File: src/rtl/counting_gen_pkg.sv
// Shared definitions for the 1-2-3 marker generator and its detector partner.
// Holds the 2-bit symbol constants and the generator FSM state encoding.
package counting_gen_pkg;

    localparam logic [1:0] SYM_FILL = 2'b00;
    localparam logic [1:0] SYM_1    = 2'b01;
    localparam logic [1:0] SYM_2    = 2'b10;
    localparam logic [1:0] SYM_3    = 2'b11;

    typedef enum logic [2:0] {
        IDLE = 3'd0,
        GAP  = 3'd1,
        M1   = 3'd2,
        M2   = 3'd3,
        M3   = 3'd4,
        FIN  = 3'd5
    } gen_state_t;

endpackage

File: src/rtl/counting_gen_gap.sv
// Filler-gap down-counter.
// Ports:
//   clk, rst_n   clock, async active-low reset
//   load         load load_val into the counter (wins over dec)
//   load_val     gap length to count down from
//   dec          decrement by one (ignored when already zero)
//   zero_next    a decrement this cycle would bring the count to zero
module gap_counter #(
    parameter int W = 4
) (
    input  logic         clk,
    input  logic         rst_n,
    input  logic         load,
    input  logic [W-1:0] load_val,
    input  logic         dec,
    output logic         zero_next
);

    logic [W-1:0] cnt_q;
    logic [W-1:0] cnt_d;

    always_comb begin
        cnt_d = cnt_q;
        if (load) begin
            cnt_d = load_val;
        end else if (dec && (cnt_q != '0)) begin
            cnt_d = cnt_q - 1'b1;
        end
    end

    always_ff @(posedge clk or negedge rst_n) begin
        if (!rst_n) begin
            cnt_q <= '0;
        end else begin
            cnt_q <= cnt_d;
        end
    end

    assign zero_next = (cnt_q == W'(1));

endmodule

File: src/rtl/counting_gen.sv
// Marker-stream generator: emits reps markers (1,2,3), each preceded by gap
// filler symbols, over a valid/ready handshake. All outputs are registered.
// Ports:
//   start/reps/gap  burst request; reps/gap latched when start is taken in IDLE
//   ready           sink accepts num this cycle
//   num/valid       current symbol and its qualifier
//   busy            any state but IDLE
//   done            single-cycle pulse in FIN
//   marks_sent      markers completed in the current or last burst
//
// state | meaning
// IDLE  | waiting for start, valid low
// GAP   | sending filler symbols, gap counter running
// M1    | sending marker symbol 1
// M2    | sending marker symbol 2
// M3    | sending marker symbol 3, marker counted on transfer
// FIN   | burst finished, done high for one cycle
module counting_gen
    import counting_gen_pkg::*;
#(
    parameter int         REP_W = 4,
    parameter int         GAP_W = 4,
    parameter logic [1:0] FILL  = SYM_FILL
) (
    input  logic             clk,
    input  logic             rst_n,
    input  logic             start,
    input  logic [REP_W-1:0] reps,
    input  logic [GAP_W-1:0] gap,
    input  logic             ready,
    output logic [1:0]       num,
    output logic             valid,
    output logic             busy,
    output logic             done,
    output logic [REP_W-1:0] marks_sent
);

    gen_state_t       state_q, state_d;
    logic [REP_W-1:0] reps_q, reps_d;
    logic [GAP_W-1:0] gap_q, gap_d;
    logic [REP_W-1:0] marks_q, marks_d;
    logic [1:0]       num_q, num_d;
    logic             valid_q, valid_d;
    logic             busy_q, busy_d;
    logic             done_q, done_d;

    logic             xfer;
    logic             cnt_load;
    logic [GAP_W-1:0] cnt_load_val;
    logic             cnt_dec;
    logic             cnt_zero_next;

    gap_counter #(.W(GAP_W)) u_gap (
        .clk       (clk),
        .rst_n     (rst_n),
        .load      (cnt_load),
        .load_val  (cnt_load_val),
        .dec       (cnt_dec),
        .zero_next (cnt_zero_next)
    );

    assign xfer = valid_q && ready;

    always_comb begin
        state_d      = state_q;
        reps_d       = reps_q;
        gap_d        = gap_q;
        marks_d      = marks_q;
        cnt_load     = 1'b0;
        cnt_load_val = gap_q;
        cnt_dec      = 1'b0;

        unique case (state_q)
            IDLE: begin
                if (start) begin
                    reps_d       = reps;
                    gap_d        = gap;
                    marks_d      = '0;
                    cnt_load_val = gap;
                    if (reps == '0) begin
                        state_d = FIN;
                    end else if (gap != '0) begin
                        cnt_load = 1'b1;
                        state_d  = GAP;
                    end else begin
                        state_d = M1;
                    end
                end
            end
            GAP: begin
                if (xfer) begin
                    cnt_dec = 1'b1;
                    if (cnt_zero_next) begin
                        state_d = M1;
                    end
                end
            end
            M1: if (xfer) state_d = M2;
            M2: if (xfer) state_d = M3;
            M3: begin
                if (xfer) begin
                    marks_d = marks_q + 1'b1;
                    if (marks_d == reps_q) begin
                        state_d = FIN;
                    end else if (gap_q != '0) begin
                        cnt_load = 1'b1;
                        state_d  = GAP;
                    end else begin
                        state_d = M1;
                    end
                end
            end
            FIN:     state_d = IDLE;
            default: state_d = IDLE;
        endcase

        // Outputs are decoded from the next state so they land in flops
        // together with the state they describe.
        num_d   = 2'b00;
        valid_d = 1'b0;
        unique case (state_d)
            GAP:     begin num_d = FILL;  valid_d = 1'b1; end
            M1:      begin num_d = SYM_1; valid_d = 1'b1; end
            M2:      begin num_d = SYM_2; valid_d = 1'b1; end
            M3:      begin num_d = SYM_3; valid_d = 1'b1; end
            default: begin num_d = 2'b00; valid_d = 1'b0; end
        endcase
        busy_d = (state_d != IDLE);
        done_d = (state_d == FIN);
    end

    always_ff @(posedge clk or negedge rst_n) begin
        if (!rst_n) begin
            state_q <= IDLE;
            reps_q  <= '0;
            gap_q   <= '0;
            marks_q <= '0;
            num_q   <= 2'b00;
            valid_q <= 1'b0;
            busy_q  <= 1'b0;
            done_q  <= 1'b0;
        end else begin
            state_q <= state_d;
            reps_q  <= reps_d;
            gap_q   <= gap_d;
            marks_q <= marks_d;
            num_q   <= num_d;
            valid_q <= valid_d;
            busy_q  <= busy_d;
            done_q  <= done_d;
        end
    end

    assign num        = num_q;
    assign valid      = valid_q;
    assign busy       = busy_q;
    assign done       = done_q;
    assign marks_sent = marks_q;

endmodule
File: config.mk
export PLATFORM = ihp-sg13g2
export DESIGN_NAME = counting_gen
export DESIGN_NICKNAME = d
export VERILOG_FILES = /design/src/rtl/counting_gen_pkg.sv /design/src/rtl/counting_gen_gap.sv /design/src/rtl/counting_gen.sv
export SDC_FILE = /design/constraint.sdc
export NUM_CORES = 1
export LEC_CHECK = 0
export BUFFER_PORTS_ARGS = -buffer_cell sg13g2_buf_2
export CORE_MARGIN = 22
export CORE_UTILIZATION = 56
export CTS_BUF_LIST = sg13g2_buf_4 sg13g2_buf_8 sg13g2_buf_16
export CTS_CLUSTER_DIAMETER = 80
export DETAILED_ROUTE_END_ITERATION = 12
export PLACE_DENSITY = 0.89
export SLEW_MARGIN = 20
export SYNTH_ARGS = -nofsm -noshare
export SYNTH_HDL_FRONTEND = slang
export SYNTH_SLANG_ARGS = --single-unit
File: constraint.sdc
create_clock -name clk -period 1.4 [get_ports clk]
set_input_delay 0.07 -clock clk [delete_from_list [all_inputs] [get_ports clk]]
set_output_delay 0.07 -clock clk [all_outputs]
set_load 0.005 [all_outputs]
==> results by group, run 1 <==
Critical path
  • Worst path required time: 1.46 ns
  • Most frequent cell on the critical path: xor2_1
  • WP data arrival: roughly 1.4 ns
  • Setup crit end kind: flop
  • Critical Setup Path Class: reg -> reg
  • Crit Path Max Fanout: 8
  • Setup crit start kind: flop
  • Critical Path, Cell by Cell: nand3_1 > xor2_1 > xor2_1 > a21oi_2 > nor4_2 > a22oi_1
  • Slowest CP cell: dfrbpq_1
  • CP max stage delay: around 0.26 ns

Final layout
  • Nets: 180
  • Fin cells: between 150 and 200
  • Synthesis-to-finish area growth: 12.6%
  • Finished Cell Area: 2650 um2
  • Share of cells above drive strength 1: 0.199
  • ANT cells: 0

Drt
  • Number of remaining DRC errors: 0
  • Drt pass-1 iters: 4
  • Starting DRC count in detailed routing: between 60 and 70
  • Vias: between 1000 and 1500
  • Vias per cell: roughly 6.5
  • Post-DRT Antenna Nets: 0
  • Post-Route WL: about 4000 um
  • Routed len/inst: approximately 25 um

STA
  • Slew margin rel.: 0.878
  • Unrepaired setup endpoints after global routing: no
  • Fmax: ~770 MHz
  • Fin worst setup slack: roughly 0.099 ns
  • Fin. max-slew vios: 0
  • Final setup TNS: 0 ns
  • Worst-Margin Slew: 0.307 ns
  • Final worst-path cycle share: 0.929
  • Clock Skew: slightly above 0.003 ns
  • Final setup violation count: 0
  • Max-fanout violation count: 0
  • Hold Vio Cnt, Final: 0
  • Minimum clock period: between 1 and 1.5 ns

Logic synthesis
  • Yosys top cell by area: dfrbpq_1
  • Ys Warns: 1
  • Share of the synthesized area in the top cell type: 0.500
  • Mapped Area: ~2300 um2
  • Main synth FF type: dfrbpq_1
  • Syn nets: ~150
  • Post-synthesis cell type count: 29
  • Synth area leaders: dfrbpq_1 (50%), mux2_1 (7.7%), o21ai_1 (3.9%), nand2_1 (3.1%), nand4_1 (2.8%)
  • Seq/Total Area, Yosys: 0.500
  • Synth Register Bits: 24
  • Synth Instances: about 130
  • Syn Area/Cell: between 15 and 20 um2

Clock network
  • Bufs on Longest Clock Path: 2
  • Worst-path clk slew: 0.04 ns
  • CTS tree: built
  • Hold_buf cts: 0
  • TritonCTS Buffers: 5
  • Clk sink count: 24
  • Worst-Skew Late Latency: roughly 0.19 ns
  • Root Buffer Master: buf_4
  • H-tree depth: 2

Placed design
  • Detailed Place HPWL: 3380 um
  • RD Place Congestion: 0.510
  • Post-place setup slack: about 0.078 ns
  • Port bufs: 20
  • DP Cell Count: 160
  • Placement-stage cell area: 2570 um2

Power and ir drop
  • Net Sw Power: ~0.64 mW
  • VDD IR max: between 5000 and 6000 uV
  • Power share of the clock group: 0.109
  • Pwr dens: about 900 nW/um2
  • Internal: approximately 1.8 mW
  • Sequential fraction of design power: 0.588
  • Leak pwr: between 80 and 90 nW
  • Power share of the combinational group: 0.303
  • Switching Share: 0.262

Global routing
  • Gr usage total: 0.0511
  • Initial antenna violation count: 0
  • Largest net degree at the start of global routing: 9
  • Global-route wire length before repair: roughly 6700 um
  • Grt total ovfl: 0
  • Number of global-route vias before repair: 1103

Floorplan
  • Starting density of the core: 0.604
  • I/O pin count: 21
  • Tap Count: 0
  • Core Area: 3890 um2
  • Die area: 11800 um2
  • Row cnt: 16
  • Die Ht: between 100 and 150 um
  • DIE WIDTH: 109 um

Status
  • Status: finished clean

Min path
  • Hold Crit Class: in -> reg

Flow run
  • Max_cap viols: 0
## registers in the layout, summed over array words and instances (netlist names)
signal	cells
u_gap.cnt_q	4
gap_q	4
marks_sent	4
valid	1
state_q	3
busy	1
done	1
num	2
reps_q	4
## cell families after synthesis
group	Yosys count	share of synthesized area
XOR/XNOR	5	0.0309
AO/OA/AOI/OAI	25	0.113
buffers and inverters	7	0.0255
multiplexers	11	0.0857
flip-flops	24	0.500
AND/OR/NAND/NOR	61	0.245
## cell usage in the layout (no fill, tap or decap), types with 3 or more instances in the layout
master	n
nand4_1	6
o21ai_1	10
nor2_1	7
nor2b_1	7
a21oi_1	5
nand3_1	6
nor3_1	6
mux2_1	10
nor4_1	4
inv_1	5
nand2b_1	4
buf_2	21
dfrbpq_1	24
buf_1	9
buf_4	5
nand2_1	10
and3_1	3
xor2_1	3
a21o_1	5
## critical path, delay by kind of cell, from the launching register on
kind / cells / cell delay [ns]
and+or+nand+nor: 2 / 0.32
xor gates and xnor gates: 2 / 0.38
DFF: 1 / 0.26
AOI/OAI and AO/OA: 2 / 0.22
## cells in the mapped netlist, types with 3 or more instances
master and n:
a21o_1 5, a21oi_1 5, and3_1 3, dfrbpq_1 24
inv_1 5, mux2_1 10, nand2_1 10, nand2b_1 4
nand3_1 6, nand4_1 6, nor2_1 7, nor2b_1 7
nor3_1 6, nor4_1 4, o21ai_1 10, xor2_1 3
## per-layer routing
metal   share of wire  global-route usage  vias to the layer above  wire length (um)
Metal3           0.41              0.0788                       36              1690
Metal2           0.55               0.132                      467              2260
Metal1              -                   -                      565                 -
Metal4          0.037                   0                        4               154
Metal5         0.0046                   0                        -                19
## power groups by stage
| stage | sequential (mW) | combinational [mW] | clock [mW] |
|---|---|---|---|
| 2_1_floorplan | 1.41 | 0.557 | 0 |
| 6_report | 1.43 | 0.738 | 0.264 |
| 3_3_place_gp | 1.43 | 0.703 | 0 |
| 3_5_place_dp | 1.44 | 0.737 | 0 |
| 4_1_cts | 1.43 | 0.740 | 0.271 |
| 5_1_grt | 1.46 | 0.814 | 0.294 |
## per-stage QoR
stage / power [mW] / util / hold WS, ns
2_1_floorplan: 1.97 / - / 0.167
5_1_grt: 2.56 / 0.680 / 0.0701
4_1_cts: 2.44 / 0.678 / 0.0699
6_report: 2.43 / 0.680 / 0.0756
3_5_place_dp: 2.18 / 0.660 / 0.269
3_3_place_gp: 2.13 / 0.660 / 0.267
## what timing repair did
action / in CTS / in global routing
setup buffers: 0 / 1
endpoints found under the setup margin: 0 / 3
hold endpoints to repair: 0 / 0
resized for setup: 0 / 0
## layout make-up
cell class	instances	area (um2)
repair buffers	30	256
multi-input cells	102	1110
flip-flops and latches	24	1180
fillers	207	1240
inverters	5	27.2
clock buffers	5	72.6
## final timing paths
check / start / end / slack, ns / cells past startpoint
worst max-delay path: marks_sent[1]$_DFFE_PN0P_ / valid$_DFF_PN0_ / 0.1 / 6
min in group asynchronous: rst_n / u_gap.cnt_q[0]$_DFFE_PN0P_ / 0.12 / 1
worst min-delay path: reps[3] / reps_q[3]$_DFFE_PN0P_ / 0.08 / 2
max in group asynchronous: rst_n / marks_sent[3]$_DFFE_PN0P_ / 1.00 / 2
worst min register to register: marks_sent[3]$_DFFE_PN0P_ / marks_sent[3]$_DFFE_PN0P_ / 0.31 / 2
worst max register to register: marks_sent[1]$_DFFE_PN0P_ / valid$_DFF_PN0_ / 0.1 / 6
Power figures use the tool's default switching activity.
==> run 2, diff against run 1 <==
--- a/config.mk
+++ b/config.mk
@@ -5,13 +5,14 @@
 export SDC_FILE = /design/constraint.sdc
 export NUM_CORES = 1
 export LEC_CHECK = 0
+export ABC_AREA = 1
 export BUFFER_PORTS_ARGS = -buffer_cell sg13g2_buf_2
 export CORE_MARGIN = 22
 export CORE_UTILIZATION = 56
 export CTS_BUF_LIST = sg13g2_buf_4 sg13g2_buf_8 sg13g2_buf_16
 export CTS_CLUSTER_DIAMETER = 80
 export DETAILED_ROUTE_END_ITERATION = 12
-export PLACE_DENSITY = 0.89
+export PLACE_DENSITY = 0.9
 export SLEW_MARGIN = 20
 export SYNTH_ARGS = -nofsm -noshare
 export SYNTH_HDL_FRONTEND = slang
==> run 2 against run 1 <==
  * Clock skew about the same
  * Setup slack better by 0.042 ns
  * Area after synthesis down 2.9%
  * Maximum frequency up 3.3%
  * Routed wire length down 6.6%
  * Via count down 1.3%
  * Power down 4.9%
  * Count of clock-buffer cells in the layout unchanged
  * Clock power up 2%
  * Worst hold slack better by 0.0079 ns
  * Critical path depth up 5
  * Utilization down 1.5 points
  * Critical endpoint is now u_gap.cnt_q[2]$_DFFE_PN0P_
==> results by group, run 2 <==
STA
  • Fin worst setup slack: 0.141 ns (was 0.0988 ns)
  • Unrepaired setup endpoints after global routing: no (unchanged)
  • Max-fanout violation count: 0 (unchanged)
  • Slew margin rel.: 0.875 (was 0.878)
  • Final setup TNS: 0 ns (unchanged)
  • Clock Skew: 0.00293 ns (was 0.00312 ns)
  • Fmax: 794 MHz (was 769 MHz)
  • Final worst-path cycle share: 0.900 (was 0.929)
  • Hold Vio Cnt, Final: 0 (unchanged)
  • Fin. max-slew vios: 0 (unchanged)
  • Final setup violation count: 0 (unchanged)
  • Worst-Margin Slew: 0.313 ns (was 0.307 ns)
  • Minimum clock period: 1.26 ns (was 1.30 ns)

Floorplan
  • Row cnt: 16 (unchanged)
  • Core Area: 3830 um2 (was 3890 um2)
  • I/O pin count: 21 (unchanged)
  • DIE WIDTH: 108 um (was 109 um)
  • Die area: 11600 um2 (was 11800 um2)
  • Starting density of the core: 0.595 (was 0.604)
  • Tap Count: 0 (unchanged)
  • Die Ht: 108 um (was 109 um)

Min path
  • Hold_sp: reps[3] (unchanged)
  • Hold Crit Class: in -> reg (unchanged)

Flow run
  • Max_cap viols: 0 (unchanged)

Power and ir drop
  • Pwr dens: 907 nW/um2 (was 919 nW/um2)
  • VDD IR max: 6150 uV (was 5620 uV)
  • Leak pwr: 94.1 nW (was 88.3 nW)

Final layout
  • Synthesis-to-finish area growth: 11.8% (was 12.6%)
  • Nets: 190 (was 180)
  • Share of cells above drive strength 1: 0.205 (was 0.199)
  • Most frequent cells in the layout: nand2_1 (27), dfrbpq_1 (23), inv_1 (22), buf_2 (20), nor2_1 (14) (was dfrbpq_1 (24), buf_2 (21), nand2_1 (10), o21ai_1 (10), mux2_1 (10))
  • Final Core Density: 0.665 (was 0.680)
  • ANT cells: 0 (unchanged)
  • Commonest non-fill, non-tap cell in the layout: nand2_1 (was dfrbpq_1)

Global routing
  • Number of global-route vias before repair: 1069 (was 1103)
  • Global-route wire length before repair: 6310 um (was 6700 um)
  • Initial antenna violation count: 0 (unchanged)
  • Grt total ovfl: 0 (unchanged)
  • Largest net degree at the start of global routing: 9 (unchanged)
  • Gr usage total: 0.0508 (was 0.0511)

Logic synthesis
  • Synth area leaders: dfrbpq_1 (52%), nand2_1 (8.6%), inv_1 (5.3%), mux2_1 (4.8%), nor2_1 (4.5%) (was dfrbpq_1 (50%), mux2_1 (7.7%), o21ai_1 (3.9%), nand2_1 (3.1%), nand4_1 (2.8%))
  • Post-synthesis cell type count: 26 (was 29)
  • Yosys top cell by area: dfrbpq_1 (unchanged)
  • Syn Area/Cell: 15.4 um2 (was 17.7 um2)
  • Top cells by count, synth: nand2_1 (27), dfrbpq_1 (24), inv_1 (22) (was dfrbpq_1 (24), mux2_1 (10), nand2_1 (10), o21ai_1 (10))
  • Most numerous cell in the Yosys netlist: nand2_1 (was dfrbpq_1)
  • Synth Instances: 148 (was 133)
  • Ys Warns: 1 (unchanged)
  • Mapped Area: 2280 um2 (was 2350 um2)
  • Synth Register Bits: 24 (unchanged)
  • Main synth FF type: dfrbpq_1 (unchanged)
  • Seq/Total Area, Yosys: 0.516 (was 0.500)
  • Share of the synthesized area in the top cell type: 0.516 (was 0.500)
  • Syn nets: 160 (was 145)

Drt
  • Vias per cell: 6.01 (was 6.46)
  • Starting DRC count in detailed routing: 69 (unchanged)
  • Post-Route WL: 3850 um (was 4120 um)
  • Post-DRT Antenna Nets: 0 (unchanged)
  • Vias: 1058 (was 1072)
  • Number of remaining DRC errors: 0 (unchanged)
  • Routed len/inst: 21.8 um (was 24.8 um)
  • Drt pass-1 iters: 4 (unchanged)

Critical path
  • Setup crit start kind: flop (unchanged)
  • Worst path required time: 1.48 ns (was 1.46 ns)
  • Worst Setup SP: marks_sent[0]$_DFFE_PN0P_ (was marks_sent[1]$_DFFE_PN0P_)
  • Crit Path Max Fanout: 8 (unchanged)
  • Setup crit end kind: flop (unchanged)
  • WP data arrival: 1.34 ns (was 1.37 ns)
  • Worst R2R Start: marks_sent[0]$_DFFE_PN0P_ (was marks_sent[1]$_DFFE_PN0P_)
  • Critical Setup Path Class: reg -> reg (unchanged)

Clock network
  • CTS tree: built (unchanged)
  • TritonCTS Buffers: 5 (unchanged)
  • Worst-Skew Late Latency: 0.19 ns (about the same)
  • Root Buffer Master: buf_4 (unchanged)
  • Bufs on Longest Clock Path: 2 (unchanged)
  • Worst-path clk slew: 0.04 ns (about the same)
  • Resized cells post-CTS: 0 (unchanged)
  • Clk sink count: 24 (unchanged)
  • Hold_buf cts: 0 (unchanged)
  • H-tree depth: 2 (unchanged)
  • Setup Buffers After CTS: 0 (unchanged)

Placed design
  • Port bufs: 20 (unchanged)
  • Detailed Place HPWL: 3190 um (was 3380 um)
  • Post-place setup slack: 0.0962 ns (was 0.0776 ns)
  • RD Place Congestion: 0.458 (was 0.510)

Status
  • Status: finished clean (unchanged)
run 2: area by class of cell:
cell class | instances | area (um2)
flip-flops and latches | 24 | 1180
inverters | 23 | 127
fillers | 193 | 1280
clock buffers | 5 | 72.6
multi-input cells | 99 | 954
repair buffers | 25 | 218
run 2: critical path, stage by stage (launching register included):
cell and delay, ns:
dfrbpq_2 0.23, nand2_1 0.11, nand2_1 0.08, nand2_1 0.06
nand2_1 0.04, nand2_1 0.05, nor2_1 0.08, nand2_2 0.07
a21o_1 0.18, nor2_1 0.12, nand2_1 0.09, nand2_1 0.05
run 2: worst paths after layout:
kind,slack (ns),end,cells past startpoint
max,0.14,u_gap.cnt_q[2]$_DFFE_PN0P_,11
min,0.08,reps_q[3]$_DFFE_PN0P_,2
max reg2reg,0.14,u_gap.cnt_q[2]$_DFFE_PN0P_,11
min reg2reg,0.32,reps_q[2]$_DFFE_PN0P_,2
max in group asynchronous,1.03,marks_sent[1]$_DFFE_PN0P_,2
min in group asynchronous,0.10,valid$_DFF_PN0_,1
run 2: cells by family after synthesis:
| group | share of synthesized area |
|---|---|
| AOI/OAI and AO/OA | 0.0835 |
| xor gates and xnor gates | 0.0255 |
| buffers and inverters | 0.0660 |
| DFF | 0.516 |
| muxes | 0.0477 |
| and+or+nand+nor | 0.262 |
run 2: metal layers:
layer | wire, um | track usage
Metal5 | 2 | 0
Metal4 | 135 | 0.00305
Metal3 | 1580 | 0.0728
Metal2 | 2130 | 0.136
run 2: metrics by stage:
stage / cell area (um2) / power, mW / hold slack (ns) / std cells
6_report: 2550 / 2.31 / 0.0835 / 176
5_1_grt: 2550 / 2.44 / 0.0720 / 176
4_1_cts: 2550 / 2.32 / 0.0818 / 176
3_5_place_dp: 2470 / 2.05 / 0.278 / 171
3_3_place_gp: 2470 / 2.01 / 0.256 / 171
2_1_floorplan: 2280 / 1.86 / 0.167 / 148
run 2: where the power goes:
group          internal (mW)  total, mW  switching, mW
clock network          0.132      0.270          0.138
registers               1.29       1.39          0.104
logic                  0.290      0.649          0.359
